$ cat src/rtl/tile_addr_sequencer_if.sv
// tile_addr_sequencer_if: valid/ready address stream toward the layer-IO memory read port.
interface tile_addr_sequencer_if #(
  parameter int ADDR_W = 24
);
  logic              valid;
  logic              ready;
  logic              last;
  logic [ADDR_W-1:0] addr;
  modport master(output valid, addr, last, input ready);
  modport slave(input valid, addr, last, output ready);
endinterface

$ cat src/rtl/tile_addr_sequencer.sv
// tile_addr_sequencer: credit-gated counter advances feeding a show-ahead address buffer,
// with a cross-check of the transfer length against the counter's all-digits-last flag.
module tile_addr_sequencer #(
  parameter int ADDR_W      = 24,
  parameter int LEN_W       = 24,
  parameter int CNT_LATENCY = 1,
  parameter int FIFO_DEPTH  = 4
) (
  input  logic                 clk,
  input  logic                 resetn,
  input  logic                 i_start,
  input  logic [LEN_W-1:0]     i_len,
  output logic                 o_busy,
  output logic                 o_done,
  output logic                 o_cnt_en,
  output logic                 o_cnt_stride_valid,
  input  logic [ADDR_W-1:0]    i_cnt_totalcount,
  input  logic                 i_cnt_all_last,
  output logic                 o_err_last_mismatch,
  tile_addr_sequencer_if.master o_out
);
  localparam int PW = $clog2(FIFO_DEPTH);
  localparam int OW = PW + 1;
  localparam logic [OW:0] DEP = (OW+1)'(FIFO_DEPTH);
  typedef enum logic [1:0] {IDLE, RUN, DRAIN} state_t;
  state_t                 r_state;
  logic [LEN_W-1:0]       r_len, r_issued;
  logic [CNT_LATENCY-1:0] r_vld, r_fin;
  logic [ADDR_W-1:0]      r_addr [FIFO_DEPTH];
  logic [FIFO_DEPTH-1:0]  r_last;
  logic [PW-1:0]          r_wp, r_rp;
  logic [OW-1:0]          r_occ, r_infl;
  logic                   r_done, r_sv, r_err;
  logic                   w_start, w_fin, w_push, w_pop;
  assign w_start = i_start && r_state == IDLE;
  assign w_fin   = r_issued == r_len - LEN_W'(1);
  assign w_push  = r_vld[CNT_LATENCY-1];
  assign w_pop   = o_out.valid && o_out.ready;
  // credit uses only registered occupancy/inflight, so out_ready never reaches cnt_en
  assign o_cnt_en = r_state == RUN && r_issued < r_len && ({1'b0, r_occ} + {1'b0, r_infl} < DEP);
  assign o_busy              = r_state != IDLE;
  assign o_done              = r_done;
  assign o_cnt_stride_valid  = r_sv;
  assign o_err_last_mismatch = r_err;
  assign o_out.valid = r_occ != '0;
  assign o_out.addr  = r_addr[r_rp];
  assign o_out.last  = o_out.valid && r_last[r_rp];
  always_ff @(posedge clk or negedge resetn)
    if (!resetn) begin
      r_state  <= IDLE;
      r_len    <= '0;
      r_issued <= '0;
      r_vld    <= '0;
      r_fin    <= '0;
      r_last   <= '0;
      r_wp     <= '0;
      r_rp     <= '0;
      r_occ    <= '0;
      r_infl   <= '0;
      r_done   <= 1'b0;
      r_sv     <= 1'b0;
      r_err    <= 1'b0;
      for (int i = 0; i < FIFO_DEPTH; i++) r_addr[i] <= '0;
    end else begin
      r_done <= (w_start && i_len == '0) || (w_pop && o_out.last);
      r_sv   <= w_start && i_len != '0;
      if (w_start) r_err <= 1'b0;
      if (w_push && r_fin[CNT_LATENCY-1] != i_cnt_all_last) r_err <= 1'b1;
      r_vld  <= (r_vld << 1) | CNT_LATENCY'(o_cnt_en);
      r_fin  <= (r_fin << 1) | CNT_LATENCY'(o_cnt_en && w_fin);
      r_infl <= r_infl + OW'(o_cnt_en) - OW'(w_push);
      r_occ  <= r_occ + OW'(w_push) - OW'(w_pop);
      if (w_push) begin
        r_addr[r_wp] <= i_cnt_totalcount;
        r_last[r_wp] <= r_fin[CNT_LATENCY-1];
        r_wp         <= r_wp + PW'(1);
      end
      if (w_pop) r_rp <= r_rp + PW'(1);
      if (o_cnt_en) r_issued <= r_issued + LEN_W'(1);
      case (r_state)
        IDLE:    if (w_start && i_len != '0) begin
                   r_len    <= i_len;
                   r_issued <= '0;
                   r_state  <= RUN;
                 end
        RUN:     if (o_cnt_en && w_fin) r_state <= DRAIN;
        DRAIN:   if (w_pop && o_out.last) r_state <= IDLE;
        default: r_state <= IDLE;
      endcase
    end
endmodule

$ cat src/flat_wrapper.sv
// flat-port wrapper written by rule: the top's interface ports become plain ports
module tile_addr_sequencer_flat 
#(
  parameter int ADDR_W      = 24,
  parameter int LEN_W       = 24,
  parameter int CNT_LATENCY = 1,
  parameter int FIFO_DEPTH  = 4
)
  (clk, resetn, i_start, i_len, o_busy, o_done, o_cnt_en, o_cnt_stride_valid, i_cnt_totalcount, i_cnt_all_last, o_err_last_mismatch, o_out_valid, o_out_addr, o_out_last, o_out_ready);
  tile_addr_sequencer_if #(.ADDR_W(ADDR_W)) o_out_i ();
  input  logic clk;
  input  logic resetn;
  input  logic i_start;
  input  logic [LEN_W-1:0] i_len;
  output logic o_busy;
  output logic o_done;
  output logic o_cnt_en;
  output logic o_cnt_stride_valid;
  input  logic [ADDR_W-1:0] i_cnt_totalcount;
  input  logic i_cnt_all_last;
  output logic o_err_last_mismatch;
  output wire logic [$bits(o_out_i.valid)-1:0] o_out_valid;
  output wire logic [$bits(o_out_i.addr)-1:0] o_out_addr;
  output wire logic [$bits(o_out_i.last)-1:0] o_out_last;
  input wire logic [$bits(o_out_i.ready)-1:0] o_out_ready;
  assign o_out_valid = o_out_i.valid;
  assign o_out_addr = o_out_i.addr;
  assign o_out_last = o_out_i.last;
  assign o_out_i.ready = o_out_ready;
  tile_addr_sequencer #(.ADDR_W(ADDR_W), .LEN_W(LEN_W), .CNT_LATENCY(CNT_LATENCY), .FIFO_DEPTH(FIFO_DEPTH)) u_core (.clk(clk), .resetn(resetn), .i_start(i_start), .i_len(i_len), .o_busy(o_busy), .o_done(o_done), .o_cnt_en(o_cnt_en), .o_cnt_stride_valid(o_cnt_stride_valid), .i_cnt_totalcount(i_cnt_totalcount), .i_cnt_all_last(i_cnt_all_last), .o_err_last_mismatch(o_err_last_mismatch), .o_out(o_out_i));
endmodule
$ cat config.mk
export PLATFORM = asap7
export DESIGN_NAME = tile_addr_sequencer_flat
export DESIGN_NICKNAME = d
export VERILOG_FILES = /design/src/rtl/tile_addr_sequencer_if.sv /design/src/rtl/tile_addr_sequencer.sv /design/src/flat_wrapper.sv
export SDC_FILE = /design/constraint.sdc
export NUM_CORES = 1
export LEC_CHECK = 0
export BUFFER_PORTS_ARGS = -buffer_cell BUFx4_ASAP7_75t_R
export CAP_MARGIN = 20
export CORE_UTILIZATION = 48
export CORNER = TC
export DETAILED_ROUTE_END_ITERATION = 8
export HOLD_SLACK_MARGIN = 6.0
export MAX_ROUTING_LAYER = M5
export PLACE_DENSITY = 0.68
export SLEW_MARGIN = 15
export SYNTH_ARGS = -nofsm -noshare
export SYNTH_HDL_FRONTEND = slang
export SYNTH_SLANG_ARGS = --single-unit
$ cat constraint.sdc
# times in ps, capacitances in fF
create_clock -name clk -period 1120 [get_ports clk]
set_input_delay 56 -clock clk [delete_from_list [all_inputs] [get_ports clk]]
set_output_delay 56 -clock clk [all_outputs]
set_load 3 [all_outputs]
$ cat asap7_excerpts/config.mk
# From asap7/config.mk (excerpt)
# The design's config.mk overrides what is set with ?=.
export DONT_USE_CELLS          = *x1p*_ASAP7* *xp*_ASAP7*
export DONT_USE_CELLS          += SDF* ICG*
export IO_PLACER_H             ?= M4
export IO_PLACER_V             ?= M5
export PLACE_DENSITY ?= 0.60
export MIN_ROUTING_LAYER       ?= M2
export MIN_CLK_ROUTING_LAYER   ?= M4
export MAX_ROUTING_LAYER       ?= M7
$ cat asap7_excerpts/tech.lef
# From asap7/lef/asap7_tech_1x_201209.lef (excerpt)
LAYER M1
  TYPE ROUTING ;
  DIRECTION VERTICAL ;
  PITCH 0.036 ;
  WIDTH 0.018 ;
END M1
LAYER M2
  TYPE ROUTING ;
  DIRECTION HORIZONTAL ;
  WIDTH 0.018 ;
  PITCH 0.045 0.036 ;
END M2
LAYER M3
  TYPE ROUTING ;
  DIRECTION VERTICAL ;
  PITCH 0.036 ;
  WIDTH 0.018 ;
END M3
LAYER M4
  TYPE ROUTING ;
  DIRECTION HORIZONTAL ;
  PITCH 0.048 ;
  WIDTH 0.024 ;
END M4
LAYER M5
  TYPE ROUTING ;
  DIRECTION VERTICAL ;
  PITCH 0.048 ;
  WIDTH 0.024 ;
END M5
LAYER M6
  TYPE ROUTING ;
  DIRECTION HORIZONTAL ;
  PITCH 0.064 ;
  WIDTH 0.032 ;
END M6
LAYER M7
  TYPE ROUTING ;
  DIRECTION VERTICAL ;
  PITCH 0.064 ;
  WIDTH 0.032 ;
  TYPE ROUTING ;
  DIRECTION VERTICAL ;
END M7
# From asap7/lef/asap7sc7p5t_28_R_1x_220121a.lef (excerpt)
SITE asap7sc7p5t
  CLASS CORE ;
  SIZE 0.054 BY 0.270 ;
END asap7sc7p5t
$ cat asap7_excerpts/setRC.tcl
# From asap7/setRC.tcl (excerpt)
# Resistance in kohm and capacitance in fF, per um of wire. Final timing uses extracted values instead.
set_layer_rc -layer M2 -resistance 4.62311E-02 -capacitance 1.84542E-01
set_layer_rc -layer M3 -resistance 3.63251E-02 -capacitance 1.53955E-01
set_layer_rc -layer M4 -resistance 2.03083E-02 -capacitance 1.89434E-01
set_layer_rc -layer M5 -resistance 1.93005E-02 -capacitance 1.71593E-01
set_layer_rc -layer M6 -resistance 1.18619E-02 -capacitance 1.76146E-01
set_layer_rc -layer M7 -resistance 1.25311E-02 -capacitance 1.47030E-01
set_wire_rc -signal -resistance 3.23151E-02 -capacitance 1.73323E-01
set_wire_rc -clock -resistance 5.13971E-02 -capacitance 1.44549E-01
$ cat asap7_excerpts/cells.lib
/* An excerpt, not the whole library; the values are those that the flow read. Cells: for some kinds
   of gate, the type with the most total area after synthesis of the first run. It also covers part
   of the worst setup path after layout of the first run. Delay tables are given for some arcs of
   that path, cut to the rows and columns near its slews and loads. Of an arc's conditions, only
   those that set its delay on the path are kept. Further tables are examples, with their first few
   index points only. All files have the units and conditions of the first. Everything else is left
   out. */
/* asap7/lib/NLDM/asap7sc7p5t_AO_RVT_TT_nldm_211120.lib.gz */
library (asap7sc7p5t_AO_RVT_TT_nldm_211120) {
  delay_model : table_lookup;
  capacitive_load_unit (1,ff);
  leakage_power_unit : "1pW";
  time_unit : "1ps";
  voltage_unit : "1V";
  nom_temperature : 25;
  nom_voltage : 0.7;
  operating_conditions (PVT_0P7V_25C) {
    process : 1;
    temperature : 25;
    voltage : 0.7;
  }
  lu_table_template (delay_template_7x7_x1) {
    variable_1 : input_net_transition;
    variable_2 : total_output_net_capacitance;
  }
  cell (AO21x1_ASAP7_75t_R) {
    area : 0.08748;
    leakage_power () {
      value : 121.333;
    }
    pin (Y) {
      direction : output;
      function : "(A1 * A2) + (B)";
    }
    pin (A1) {
      direction : input;
      capacitance : 0.556025;
      rise_capacitance : 0.556025;
      fall_capacitance : 0.547479;
    }
    pin (A2) {
      direction : input;
      capacitance : 0.57002;
      rise_capacitance : 0.57002;
      fall_capacitance : 0.56961;
    }
    pin (B) {
      direction : input;
      capacitance : 0.570737;
      rise_capacitance : 0.56451;
      fall_capacitance : 0.570737;
    }
  }
  cell (AO32x1_ASAP7_75t_R) {
    area : 0.11664;
    pin (Y) {
      direction : output;
      function : "(A1 * A2 * A3) + (B1 * B2)";
      timing () {
        related_pin : "A3";
        timing_sense : positive_unate;
        timing_type : combinational;
        when : "(A1 * A2 * B1 * !B2)";
        cell_fall (delay_template_7x7_x1) {
          index_1 ("10, 20");
          index_2 ("0.72, 1.44, 2.88");
          values ( \
            "31.2542, 34.6926, 40.4249", \
            "33.9202, 37.3671, 43.119" \
          );
        }
      }
    }
    pin (A1) {
      direction : input;
      capacitance : 0.502399;
      rise_capacitance : 0.498511;
      fall_capacitance : 0.502399;
    }
    pin (A2) {
      direction : input;
      capacitance : 0.416872;
      rise_capacitance : 0.416872;
      fall_capacitance : 0.413182;
    }
    pin (A3) {
      direction : input;
      capacitance : 0.465327;
      rise_capacitance : 0.465327;
      fall_capacitance : 0.461051;
    }
    pin (B1) {
      direction : input;
      capacitance : 0.443051;
      rise_capacitance : 0.443051;
      fall_capacitance : 0.443037;
    }
    pin (B2) {
      direction : input;
      capacitance : 0.401133;
      rise_capacitance : 0.401133;
      fall_capacitance : 0.395474;
    }
  }
}
/* asap7/lib/NLDM/asap7sc7p5t_INVBUF_RVT_TT_nldm_220122.lib.gz */
library (asap7sc7p5t_INVBUF_RVT_TT_nldm_211120) {
  lu_table_template (delay_template_7x7_x1) {
    variable_1 : input_net_transition;
    variable_2 : total_output_net_capacitance;
  }
  cell (BUFx4_ASAP7_75t_R) {
    area : 0.10206;
    pin (Y) {
      direction : output;
      function : "A";
      timing () {
        related_pin : "A";
        timing_sense : positive_unate;
        timing_type : combinational;
        cell_rise (delay_template_7x7_x1) {
          index_1 ("20, 40");
          index_2 ("2.88, 5.76");
          values ( \
            "28.9771, 32.7854", \
            "35.6106, 39.4194" \
          );
        }
      }
    }
    pin (A) {
      direction : input;
      capacitance : 0.538751;
      rise_capacitance : 0.538751;
      fall_capacitance : 0.538594;
    }
  }
  cell (INVx2_ASAP7_75t_R) {
    area : 0.05832;
    pin (Y) {
      direction : output;
      function : "!A";
      timing () {
        related_pin : "A";
        timing_sense : negative_unate;
        timing_type : combinational;
        cell_rise (delay_template_7x7_x1) {
          index_1 ("40, 80");
          index_2 ("1.44, 2.88");
          values ( \
            "14.8689, 20.0835", \
            "20.0249, 27.2426" \
          );
        }
      }
    }
    pin (A) {
      direction : input;
      capacitance : 1.19281;
      rise_capacitance : 1.19281;
      fall_capacitance : 1.19161;
    }
  }
}
/* asap7/lib/NLDM/asap7sc7p5t_SEQ_RVT_TT_nldm_220123.lib */
library (asap7sc7p5t_SEQ_RVT_TT_nldm_220123) {
  lu_table_template (delay_template_7x7) {
    variable_1 : input_net_transition;
    variable_2 : total_output_net_capacitance;
  }
  power_lut_template (passive_power_template_7x1) {
    variable_1 : input_transition_time;
  }
  cell (DFFASRHQNx1_ASAP7_75t_R) {
    area : 0.37908;
    leakage_power () {
      value : 288.555;
    }
    pin (QN) {
      direction : output;
      function : "IQN";
      timing () {
        related_pin : "CLK";
        timing_sense : non_unate;
        timing_type : rising_edge;
        cell_rise (delay_template_7x7) {
          index_1 ("10, 20");
          index_2 ("2.88, 5.76, 11.52");
          values ( \
            "66.7304, 80.8384, 105.117", \
            "70.0939, 84.197, 108.496" \
          );
        }
      }
    }
    pin (CLK) {
      direction : input;
      capacitance : 0.462899;
      rise_capacitance : 0.462899;
      fall_capacitance : 0.461096;
      internal_power () {
        when : "(!D * !RESETN * !SETN * !QN)";
        rise_power (passive_power_template_7x1) {
          index_1 ("5, 10, 20");
          values ( \
            "0.267014, 0.264108, 0.259228" \
          );
        }
      }
    }
    pin (D) {
      direction : input;
      capacitance : 0.561679;
      rise_capacitance : 0.561679;
      fall_capacitance : 0.558755;
    }
    pin (RESETN) {
      direction : input;
      capacitance : 0.73979;
      rise_capacitance : 0.73979;
      fall_capacitance : 0.737324;
    }
    pin (SETN) {
      direction : input;
      capacitance : 1.07945;
      rise_capacitance : 1.07724;
      fall_capacitance : 1.07945;
    }
    ff (IQN,IQNN) {
      clear : "!SETN";
      clocked_on : "CLK";
      next_state : "!D";
      preset : "!RESETN";
    }
  }
}
/* asap7/lib/NLDM/asap7sc7p5t_SIMPLE_RVT_TT_nldm_211120.lib.gz */
library (asap7sc7p5t_SIMPLE_RVT_TT_nldm_211120) {
  lu_table_template (delay_template_7x7_x1) {
    variable_1 : input_net_transition;
    variable_2 : total_output_net_capacitance;
  }
  cell (NOR2x1_ASAP7_75t_R) {
    area : 0.08748;
    leakage_power () {
      value : 82.0628;
    }
    pin (Y) {
      direction : output;
      function : "(!A * !B)";
    }
    pin (A) {
      direction : input;
      capacitance : 1.00136;
      rise_capacitance : 0.963743;
      fall_capacitance : 1.00136;
    }
    pin (B) {
      direction : input;
      capacitance : 1.01718;
      rise_capacitance : 1.01718;
      fall_capacitance : 1.01471;
    }
  }
  cell (OR3x1_ASAP7_75t_R) {
    area : 0.08748;
    pin (Y) {
      direction : output;
      function : "(A) + (B) + (C)";
      timing () {
        related_pin : "A";
        timing_sense : positive_unate;
        timing_type : combinational;
        cell_fall (delay_template_7x7_x1) {
          index_1 ("5, 10, 20, 40");
          index_2 ("5.76, 11.52");
          values ( \
            "45.5561, 64.7056", \
            "46.604, 65.7187", \
            "49.4658, 68.614", \
            "55.0552, 74.2353" \
          );
        }
      }
    }
    pin (A) {
      direction : input;
      capacitance : 0.591509;
      rise_capacitance : 0.591509;
      fall_capacitance : 0.589412;
    }
    pin (B) {
      direction : input;
      capacitance : 0.553062;
      rise_capacitance : 0.541743;
      fall_capacitance : 0.553062;
    }
    pin (C) {
      direction : input;
      capacitance : 0.553348;
      rise_capacitance : 0.540973;
      fall_capacitance : 0.553348;
    }
  }
  cell (XNOR2x2_ASAP7_75t_R) {
    area : 0.16038;
    leakage_power () {
      value : 236.537;
    }
    pin (Y) {
      direction : output;
      function : "(A * B) + (!A * !B)";
    }
    pin (A) {
      direction : input;
      capacitance : 0.972655;
      rise_capacitance : 0.968393;
      fall_capacitance : 0.972655;
    }
    pin (B) {
      direction : input;
      capacitance : 0.940348;
      rise_capacitance : 0.940348;
      fall_capacitance : 0.83577;
    }
  }
}
Use of the excerpt's cells after synthesis of the first run
{"lib_cell": "DFFASRHQNx1", "count": 165, "total_area_um2": 62.548}
{"lib_cell": "AO21x1", "count": 165, "total_area_um2": 14.434}
{"lib_cell": "NOR2x1", "count": 113, "total_area_um2": 9.885}
{"lib_cell": "XNOR2x2", "count": 34, "total_area_um2": 5.453}
{"lib_cell": "OR3x1", "count": 27, "total_area_um2": 2.362}
{"lib_cell": "AO32x1", "count": 4, "total_area_um2": 0.467}
{"lib_cell": "INVx2", "count": 1, "total_area_um2": 0.058}
{"lib_cell": "types not in the excerpt (34)", "count": 482, "total_area_um2": 43.871}
{"lib_cell": "all cells", "count": 991, "total_area_um2": 139.079}

Cell delays on the worst setup path of the routed design of the first run
With extracted wires. A load is pins plus wire; the timer also models wire resistance, so a delay can differ from the table's value at that load.
{"block": "layout_launch", "path_type": "register -> output", "launch_clk_at_ps": 84.6}
{"lib_cell": "DFFASRHQNx1", "arc": "CLK->QN", "edges": "rise->rise", "wire_delay_in_ps": 0.0, "input_slew_ps": 17.4, "load_cap_fF": 7.20, "arc_delay_ps": 89.1, "out_arrival_ps": 173.6}
{"lib_cell": "INVx1", "arc": "A->Y", "edges": "rise->fall", "wire_delay_in_ps": 0.6, "input_slew_ps": 77.6, "load_cap_fF": 2.19, "arc_delay_ps": 28.1, "out_arrival_ps": 202.3}
{"lib_cell": "OA211x2", "arc": "A2->Y", "edges": "fall->fall", "wire_delay_in_ps": 0.2, "input_slew_ps": 33.0, "load_cap_fF": 0.59, "arc_delay_ps": 37.8, "out_arrival_ps": 240.3}
{"lib_cell": "AO221x1", "arc": "C->Y", "edges": "fall->fall", "wire_delay_in_ps": 0.0, "input_slew_ps": 13.0, "load_cap_fF": 0.50, "arc_delay_ps": 30.2, "out_arrival_ps": 270.6}
{"lib_cell": "AO32x1", "arc": "A3->Y", "edges": "fall->fall", "wire_delay_in_ps": 0.0, "input_slew_ps": 11.4, "load_cap_fF": 1.89, "arc_delay_ps": 36.8, "out_arrival_ps": 307.4}
{"lib_cell": "OR2x2", "arc": "B->Y", "edges": "fall->fall", "wire_delay_in_ps": 0.2, "input_slew_ps": 20.0, "load_cap_fF": 1.30, "arc_delay_ps": 27.0, "out_arrival_ps": 334.5}
{"lib_cell": "OR3x1", "arc": "A->Y", "edges": "fall->fall", "wire_delay_in_ps": 0.1, "input_slew_ps": 10.7, "load_cap_fF": 10.15, "arc_delay_ps": 60.6, "out_arrival_ps": 395.2}
{"lib_cell": "INVx2", "arc": "A->Y", "edges": "fall->rise", "wire_delay_in_ps": 1.6, "input_slew_ps": 78.6, "load_cap_fF": 2.44, "arc_delay_ps": 24.7, "out_arrival_ps": 421.5}
{"lib_cell": "BUFx4", "arc": "A->Y", "edges": "rise->rise", "wire_delay_in_ps": 0.2, "input_slew_ps": 29.2, "load_cap_fF": 3.23, "arc_delay_ps": 32.4, "out_arrival_ps": 454.1}
{"block": "layout_path_end", "arrival_ps": 454.4, "t_required_ps": 1064.0, "path_slack_ps": 609.6}

==> impl_results.md, run 1 <==
* TritonRoute pass-1 iters at 4
* CP arrival at roughly 450 ps
* M4 Use GR at 1.49%
* Final setup fails at 0
* Vias at 9495
* Clock latency on the worst-skew pair at between 80 and 90 ps
* Post-layout nets at 1288
* Post-synthesis register bit count at 165
* Max-Cap Viols at 0
* Yosys cell types at just over 40
* Largest net degree at the start of global routing at 87
* Number of hold buffers added after CTS at 33
* Worst Skew at between 7 and 8 ps
* P_leak at 0.110 uW
* Tmin final at roughly 500 ps
* Vias per inst at about 6.9
* Worst-case vdd ir drop at roughly 1.8 mV
* Power per Cell Area at about 5800 nW/um2
* Critical path class: reg2out
* FMAX at 1960 MHz
* Slowest cell on the critical path: DFFASRHQNx1
* Rel. slew slack at between 20% and 30%
* Global route total overflow at 0
* Antenna Nets Post-Route at 0
* Max-slew violation count at 0
* Most frequent cells in the layout: AO21x1 (165), DFFASRHQNx1 (165), TIEHIx1 (165)
* Crit share post-route at between 40% and 50%
* Synth Instances at between 900 and 1000
* Seq/Total Area, Yosys at between 40% and 50%
* Critical Path End Type: output pin
* Post-CTS Resized at 0
* Status: finished clean
* Vias in the first global route at roughly 8700
* GR Util M3 at between 10% and 20%
* Final hold violations at 0
* Hold crit path type: in2reg
* Total negative slack at 0 ps
* Least-Margin Pin Slew at 253 ps
* Ports at 84
* Synthesis Warnings at 1
* Synth Cell Area at 139 um2
* RePlAce Congestion at 0.608
* Crit-path max FO at 10
* CTS clock-pin slew for the worst setup and hold paths at around 21 ps
* Worst setup SP type: flop
* CP cell instances: INVx1 > OA211x2 > AO221x1 > AO32x1 > OR2x2 > OR3x1 > INVx2 > BUFx4
* Layout cell share with drive strength beyond 1 at between 20% and 30%
* GR Util M2 at 21.9%
* Layout area overhead at 16.6%
* Die area at 362 um2
* Setup bufs post-CTS at 0
* Global route hottest layer: M2
* CTS H-Tree Depth at 4
* Top cell family by delay on the critical path: compound AO/OA/AOI/OAI gates
* WP buf/inv at 3
* Die Wd at around 19 um
* First-pass GRT wire length at roughly 4.4 mm
* Avg WL per Cell at 1.95 um
* Antenna cell count at 0
* Initial Utilization at a little under 50%
* Worst EP required at 1064 ps
* Min Hold Slack at roughly 9.5 ps
* # DRC at 0
* Die Ht at roughly 19 um
* Total wire length at roughly 2.7 mm
* GRT Total Usage at around an eighth
* CTS tree: built
* Crit-path max cell delay at approximately 89 ps
* Clock sink count at ~170
* Drt initial violations at about 260
* # port buffers at between 80 and 90
* Root buf cell: BUFx4
* Cts bufs inserted at 17
* RSZ-0062 raised after global routing: false
* Syn_area_per_cell at roughly 0.14 um2
* CTS max path bufs at 2
* Row cnt at 62
* DPL Wire Length at 1.84 mm
* Core area at around 280 um2
[cell usage after synthesis, drive strengths merged]
library cell,instances,area [um2]
AO21,165,14.4
DFFASRHQN,165,62.5
NOR2,113,9.89
INV,91,3.99
BUF,67,5.03
NAND2,56,4.90
AND3,46,4.16
OA211,36,4.20
XNOR2,35,5.63
OAI21,31,3.62
OR2,29,2.54
OR3,27,2.36
OA21,20,2.04
AND2,17,1.49
AND4,13,1.33
OR4,13,1.33
XOR2,10,1.60
AND5,8,1.11
OR5,8,0.933
AO22,7,0.919
AOI21,5,0.583
AO32,4,0.467
MAJ,4,0.525
NAND3,4,0.642
NOR3,3,0.481
OAI22,3,0.437
AO31,2,0.467
AOI211,2,0.350
FA,2,0.408
AO221,1,0.146
AOI221,1,0.204
AOI22,1,0.146
OA22,1,0.146
TIEHI,1,0.0437
[worst paths after layout]
path	slack [ps]	end	start	cells past startpoint
setup / recovery	610	o_cnt_en	u_core.r_issued[21]	8
hold reg to reg	58	u_core.o_err_last_mismatch	u_core.o_err_last_mismatch	1
hold / removal	10	u_core.r_len[1]	i_len[1]	3
setup reg to reg	644	u_core.r_issued[7]	u_core.r_state[1]	6
max in group asynchronous	956	u_core.r_issued[19]	resetn	4
min in group asynchronous	13	u_core.r_addr[88]	resetn	3
[cells by family (layout without fill, tap and decap cells)]
group,Yosys count,count (layout),synth area share [%]
simple gates,337,337,22.4
compound gates,279,279,20.2
flops,165,165,45.0
buf+inv,158,249,6.49
xor+xnor,45,45,5.20
fa+ha+maj,6,6,0.671
other cells,1,165,0.0314
[where the power goes]
group          switching (uW)  internal, uW  leakage, uW
logic                     217           247       0.0754
clock network            75.5          74.7      0.00722
registers                71.4           256       0.0269
[final cells by class]
class | instances | area (um2)
Timing Repair Buffer | 126 | 11.8
Tap cell | 124 | 3.62
Fill cell | 1551 | 122
Tie cell | 165 | 7.22
Sequential cell | 165 | 62.5
Clock inverter | 13 | 1.85
Multi-Input combinational cell | 667 | 67.5
Clock buffer | 19 | 3.65
Inverter | 91 | 3.99
[through the flow]
step,setup slack (ps),power [uW],util (%),cell area [um2],cells
finish,610,942,57.1,162,1370
global route,590,979,57.1,162,1370
CTS,609,947,57.1,162,1369
detailed placement,565,796,54.3,154,1304
global placement,572,792,54.3,154,1304
floorplan,704,709,-,146,1155
[worst reg2reg max path, stage by stage, from the launching register on]
cell	delay, ps
DFFASRHQNx1	72
AND3x1	68
NAND2x1	100
BUFx3	57
INVx1	97
AO21x1	50
AOI21x1	13
[per-layer routing]
layer / wire (um) / up-vias
M7: 0 / -
M6: 0 / 0
M5: 62 / 0
M4: 191 / 62
M3: 1370 / 478
M2: 1050 / 5290
M1: - / 3665
[state kept, by name (all words and copies together) (netlist names)]
name	count
u_core.o_cnt_stride_valid	1
u_core.o_done	1
u_core.o_err_last_mismatch	1
u_core.r_addr	96
u_core.r_fin	1
u_core.r_infl	3
u_core.r_issued	24
u_core.r_last	4
u_core.r_len	24
u_core.r_occ	3
u_core.r_rp	2
u_core.r_state	2
u_core.r_vld	1
u_core.r_wp	2
(Power assumes the default switching activity.)
==> inputs of run 2 (changes only) <==
--- a/config.mk
+++ b/config.mk
@@ -5,6 +5,7 @@
 export SDC_FILE = /design/constraint.sdc
 export NUM_CORES = 1
 export LEC_CHECK = 0
+export ABC_AREA = 1
 export BUFFER_PORTS_ARGS = -buffer_cell BUFx4_ASAP7_75t_R
 export CAP_MARGIN = 20
 export CORE_UTILIZATION = 48
==> constraint.sdc (replaced) <==
# times in ps, capacitances in fF
create_clock -name clk -period 530 [get_ports clk]
set_input_delay 26.5 -clock clk [delete_from_list [all_inputs] [get_ports clk]]
set_output_delay 26.5 -clock clk [all_outputs]
set_load 3 [all_outputs]
==> run 2 against run 1 <==
Net effect: worst setup slack got worse by 530 ps; largest power group unchanged; sequential power increased by 110%; via count increased by 15%; synthesized area increased by 9.5%; global-route usage increased by 0.96 points; utilization increased by 2.2 points; final area increased by 14%; sequential share of layout area decreased by 4.7 points; clock-buffer cell count increased by 1; largest cell class unchanged; worst hold slack improved by 3.7 ps; combinational power increased by 140%; first-iteration DRC count decreased by 2.7%.
==> impl_results.md, run 2 <==
* GRT Total Usage at approximately an eighth
* Top post-synthesis cells by area: DFFASRHQNx1 (41%), AO21x1 (12%), NOR2x1 (9.6%)
* CTS max path bufs at 2
* Least-Margin Pin Slew at around 250 ps
* Post-synthesis register bit count at approximately 170
* Worst EP required at about 600 ps
* Hold crit path type: in2reg
* Clock latency on the worst-skew pair at between 80 and 90 ps
* Fin util at between 50% and 60%
* Synthesis Warnings at 1
* Placed cells at 1445
* Worst Skew at roughly 6.7 ps
* Ports at between 80 and 90
* Worst setup SP type: flop
* P_leak at around 0.12 uW
* Drt initial violations at approximately 250
* Crit-path max FO at 10
* DPL Wire Length at approximately 2.2 mm
* Post-synth ARST share at 100%
* Vias in the first global route at 10200
* Final setup fails at 0
* Post-CTS Resized at 0
* Die Ht at between 15 and 20 um
* Synth Cell Area at roughly 150 um2
* Worst-case vdd ir drop at 3.37 mV
* Vias per inst at 6.68
* Root buf cell: BUFx4
* Seq/Total Area, Yosys at 41.1%
* Die area at just under 400 um2
* Total negative slack at 0 ps
* Crit share post-route at 85.4%
* Initial Utilization at 48.8%
* Most frequent cells in the layout: AO21x1 (209), NOR2x1 (167), DFFASRHQNx1 (165), TIEHIx1 (165), BUFx2 (154)
* Cts bufs inserted at 17
* Max reg flops at 96
* Die Wd at 19.8 um
* Cell Count, Final, Fillers Out at approximately 1600
* First-pass GRT wire length at 5.06 mm
* Avg WL per Cell at just under 2 um
* Antenna Nets Post-Route at 0
* Core area at about 310 um2
* Tmin final at between 400 and 500 ps
* Global route total overflow at 0
* Status: finished clean
* Total wire length at 3.14 mm
* Top flop regs: u_core.r_addr x96, u_core.r_issued x24, u_core.r_len x24
* Yosys cell types at 38
* Antenna cell count at 0
* Top reg by flops: u_core.r_addr
* CTS H-Tree Depth at 4
* Commonest non-fill, non-tap cell in the layout: AO21x1
* Syn_area_per_cell at about 0.14 um2
* RePlAce Congestion at 0.613
* Synth Instances at 1114
* Layout cell share with drive strength beyond 1 at roughly 27%
* RSZ-0062 raised after global routing: false
* Min Hold Slack at 13.2 ps
* Power per Cell Area at between 10000 and 15000 nW/um2
* Post-layout nets at ~1500
* FMAX at 2210 MHz
* Max-Cap Viols at 0
* Critical Path End Type: flop
* Vias at 10900
* TritonRoute pass-1 iters at 4
* # DRC at 0
* Main flop type after synthesis: DFFASRHQNx1
* Commonest cells in the netlist: AO21x1 (209), NOR2x1 (167), DFFASRHQNx1 (165)
* # port buffers at between 80 and 90
* Clock sink count at between 150 and 200
* CTS clock-pin slew for the worst setup and hold paths at between 15 and 20 ps
* Row cnt at 65
* Number of hold buffers added after CTS at between 100 and 150
* Final hold violations at 0
* Critical path class: reg2reg
* Max-slew violation count at 0
* Top cell type by total area after synthesis: DFFASRHQNx1
* Yosys top cell area share at 41.1%
* Most common cell in the synthesized netlist: AO21x1
* Placement Cell Area at 168 um2
* Layout area overhead at 21.4%
* Fillers at 1647
* CTS tree: built
* Setup bufs post-CTS at 0
* Rel. slew slack at between 20% and 30%
* Largest net degree at the start of global routing at 73
* Post-route cell area at ~180 um2
* CP arrival at approximately 520 ps
-- run 2: area by class of cell --
class                      instances  area (um2)  area share [%]
sequential                       165        62.5            33.8
clock inverter                    12        1.55           0.836
tie                              165        7.22            3.90
multi-input combinational        799        80.9            43.8
inverter                          91        4.05            2.19
clock buffer                      20        3.92            2.12
timing repair buffer             249        20.9            11.3
tap                              130        3.79            2.05
-- run 2: final timing paths --
check	from	to	slack, ps	cells past startpoint
max reg2reg	u_core.r_issued[7]	u_core.r_infl[2]	78	12
max in group asynchronous	resetn	u_core.r_len[1]	390	6
min in group asynchronous	resetn	u_core.r_issued[18]	18	6
min	i_len[16]	u_core.r_len[16]	13	5
min reg2reg	u_core.r_addr[10]	u_core.r_addr[10]	70	2
max	u_core.r_issued[7]	u_core.r_infl[2]	78	12
-- run 2: metrics by stage --
stage / setup WS, ps / total power (uW)
2_1_floorplan: 113 / 1570
3_3_place_gp: 90.6 / 1750
3_5_place_dp: 83.9 / 1760
4_1_cts: 76.3 / 2120
5_1_grt: 64.8 / 2190
6_report: 77.6 / 2110
-- run 2: power by group --
part / internal (uW) / switching (uW) / total, uW / leakage [uW]
clock network: 164 / 153 / 318 / 0.00717
logic: 562 / 556 / 1120 / 0.0901
registers: 539 / 136 / 676 / 0.0273
total: 1270 / 846 / 2110 / 0.125
-- run 2: layer usage --
layer	GRT usage, %	wire [um]	up-vias
M1	-	-	4206
M2	23.0	1180	6035
M3	21.5	1640	585
M4	1.97	253	70
M5	2.00	68	0
M6	-	0	0
M7	-	0	-
-- run 2: kinds of logic after synthesis --
| family | after synthesis | share of synthesized area (%) |
|---|---|---|
| flops | 165 | 41.1 |
| other cells | 1 | 0.0287 |
| buf+inv | 149 | 5.76 |
| fa+ha+maj | 2 | 0.268 |
| compound gates | 306 | 19.3 |
| xor+xnor | 53 | 5.63 |
| simple gates | 438 | 28.0 |
-- run 2: worst max-delay path, cell delays in order, from the launching register on --
cell	delay, ps
DFFASRHQNx1	88
XNOR2x2	55
NAND2x1	27
NOR3x1	18
AOI21x1	24
INVx1	15
NAND2x1	18
NAND2x2	31
XOR2x1	37
OR2x2	29
FAx1	22
XOR2x2	33
XOR2x2	32
==> inputs of run 3 (changes only) <==
--- a/config.mk
+++ b/config.mk
@@ -8,12 +8,15 @@
 export ABC_AREA = 1
 export BUFFER_PORTS_ARGS = -buffer_cell BUFx4_ASAP7_75t_R
 export CAP_MARGIN = 20
+export CELL_PAD_IN_SITES_DETAIL_PLACEMENT = 1
+export CELL_PAD_IN_SITES_GLOBAL_PLACEMENT = 1
+export CORE_MARGIN = 2.5
 export CORE_UTILIZATION = 48
 export CORNER = TC
 export DETAILED_ROUTE_END_ITERATION = 8
 export HOLD_SLACK_MARGIN = 6.0
 export MAX_ROUTING_LAYER = M5
-export PLACE_DENSITY = 0.68
+export PLACE_DENSITY_LB_ADDON = 0.1
 export SLEW_MARGIN = 15
 export SYNTH_ARGS = -nofsm -noshare
 export SYNTH_HDL_FRONTEND = slang
==> constraint.sdc (replaced) <==
# times in ps, capacitances in fF
create_clock -name clk -period 530 [get_ports clk]
set_input_delay 106 -clock clk [delete_from_list [all_inputs] [get_ports clk]]
set_output_delay 106 -clock clk [all_outputs]
set_load 3 [all_outputs]
==> run 3 against run 2 <==
Net effect: die area up 33%; critical path type is now reg2out; final area decreased by 5.1%; combinational power about the same; utilization down 3.0 points; global-route usage down 2.8 points; largest power group unchanged.
==> impl_results.md, run 3 (synthesized netlist as in run 2, its figures left out) <==
* P_leak at roughly 0.12 uW
* Final hold violations at 0
* Layout area overhead at 15.2%
* FMAX at about 2000 MHz
* Core area at 312 um2
* Power per Cell Area at about 12000 nW/um2
* Die Wd at 22.8 um
* Global route total overflow at 0
* Layout cell share with drive strength beyond 1 at 19.7%
* Pre-CTS setup slack at around 83 ps
* Max-slew violation count at 0
* Critical R2R Launch: u_core.r_issued[7]
* CTS clock-pin slew for the worst setup and hold paths at around 19 ps
* CTS H-Tree Depth at 4
* Most frequent cells in the layout: AO21x1 (209), NOR2x1 (167), DFFASRHQNx1 (165), TIEHIx1 (165), NAND2x1 (133)
* First-pass GRT wire length at approximately 5.3 mm
* Clock latency on the worst-skew pair at 87 ps
* Crit Reg-Reg Endpoint: u_core.r_infl[2]
* NetSw at around 850 uW
* Post-layout nets at approximately 1400
* RePlAce Congestion at ~0.61
* Largest net degree at the start of global routing at just under 90
* Root buf cell: BUFx4
* Sw Ratio at 40.5%
* Max reg flops at between 90 and 100
* Crit share post-route at a little over 90%
* Clock power frac at between 15 and 20%
* Top cell family by delay on the critical path: simple AND/OR/NAND/NOR gates
* Crit-path max cell delay at approximately 80 ps
* Rel. slew slack at ~18%
* Cts bufs inserted at 17
* Worst Setup EP: o_cnt_en
* Status: finished clean
* Crit-path max FO at 5
* Vias in the first global route at around 9900
* # DRC at 0
* Worst Skew at between 6 and 7 ps
* Placed cells at 1447
* TritonRoute pass-1 iters at 4
* Die area at 520 um2
* Post-CTS Resized at 0
* Avg WL per Cell at roughly 2.3 um
* CTS max path bufs at 2
* CTS tree: built
* Max-Cap Viols at 0
* Comb power frac at between 50% and 60%
* Top flop regs: u_core.r_addr x96, u_core.r_issued x24, u_core.r_len x24
* Die Ht at 22.8 um
* Final setup fails at 0
* Worst R2R Setup Slack at between 70 and 80 ps
* Crit. Startpoint: u_core.r_len[20]
* Total power at approximately 2100 uW
* Cell Count, Final, Fillers Out at 1495
* Least-Margin Pin Slew at 261 ps
* Ports at 84
* CP arrival at between 300 and 400 ps
* RSZ-0062 raised after global routing: false
* Tmin final at just under 500 ps
* Row cnt at 65
* Worst EP required at ~420 ps
* Crit path depth at 9
* Hold crit path type: in2reg
* Total negative slack at 0 ps
* Final WS setup at approximately 35 ps
* # port buffers at 83
* Worst setup SP type: flop
* Vias at about 10000
* Total wire length at 3.39 mm
* Min Hold Slack at about 48 ps
* R2R cell count at 12
* GRT Total Usage at 10.2%
* Antenna Nets Post-Route at 0
* Antenna cell count at 0
* DPL Wire Length at 2.48 mm
* Top reg by flops: u_core.r_addr
* WP buf/inv at 2
* Vias per inst at slightly below 7
* Pint at about 1200 uW
* Slowest cell on the critical path: DFFASRHQNx1
* Worst-case vdd ir drop at 3.57 mV
* Critical Path End Type: output pin
* Initial Utilization at about half
* Sequential Power Share at roughly 32%
* CP cell instances: XNOR2x2 > NAND2x2 > NOR2x2 > INVx2 > NOR2x1 > NOR2x1 > OAI21x1 > NOR2x2 > BUFx4
* Clock sink count at around 170
* Critical path class: reg2out
* Drt initial violations at ~210
* Commonest non-fill, non-tap cell in the layout: AO21x1
==> run 3: per-stage QoR <==
step / cell area, um2 / util, %
floorplan: 159 / -
global placement: 169 / 54.0
detailed placement: 169 / 54.0
CTS: 174 / 55.8
global route: 175 / 56.3
finish: 175 / 56.3
==> run 3: timing repair <==
action,CTS,global route
hold buffers,0,0
setup buffers,0,17
setup endpoints to repair,0,1
==> run 3: final cells by class <==
class                           count  area, um2
Clock inverter                     11       1.53
Tap cell                          130       3.79
Fill cell                        2236        136
Inverter                           91       4.05
Multi-Input combinational cell    799       80.9
Sequential cell                   165       62.5
Timing Repair Buffer              114       11.5
Tie cell                          165       7.22
Clock buffer                       20       3.95
==> run 3: power by group through the flow <==
stage | combinational [uW] | clock, uW | sequential, uW
after floorplan | 911 | 0 | 656
after CTS | 1100 | 326 | 677
after detailed placement | 1090 | 0 | 684
after global routing | 1160 | 335 | 684
after global placement | 1080 | 0 | 682
final | 1100 | 321 | 673
==> run 3: worst min-delay path by stage <==
stage	from	end	slack, ps	cells after the start
after detailed placement	u_core.o_err_last_mismatch	u_core.o_err_last_mismatch	69	2
after global placement	u_core.o_err_last_mismatch	u_core.o_err_last_mismatch	69	2
final	i_len[13]	u_core.r_len[13]	48	2
after floorplan	u_core.r_issued[17]	u_core.r_issued[17]	66	1
after global routing	i_len[18]	u_core.r_len[18]	41	2
after CTS	i_len[18]	u_core.r_len[18]	44	2
==> run 3: routing by layer <==
layer | vias up | share of wire [%] | wire (um) | global-route usage, %
M1 | 3934 | - | - | -
M2 | 5892 | 39 | 1310 | 17.5
M3 | 413 | 52 | 1770 | 16.7
M4 | 60 | 6.8 | 229 | 1.84
M5 | 0 | 2.4 | 82 | 1.79
M6 | 0 | 0 | 0 | -
M7 | - | 0 | 0 | -
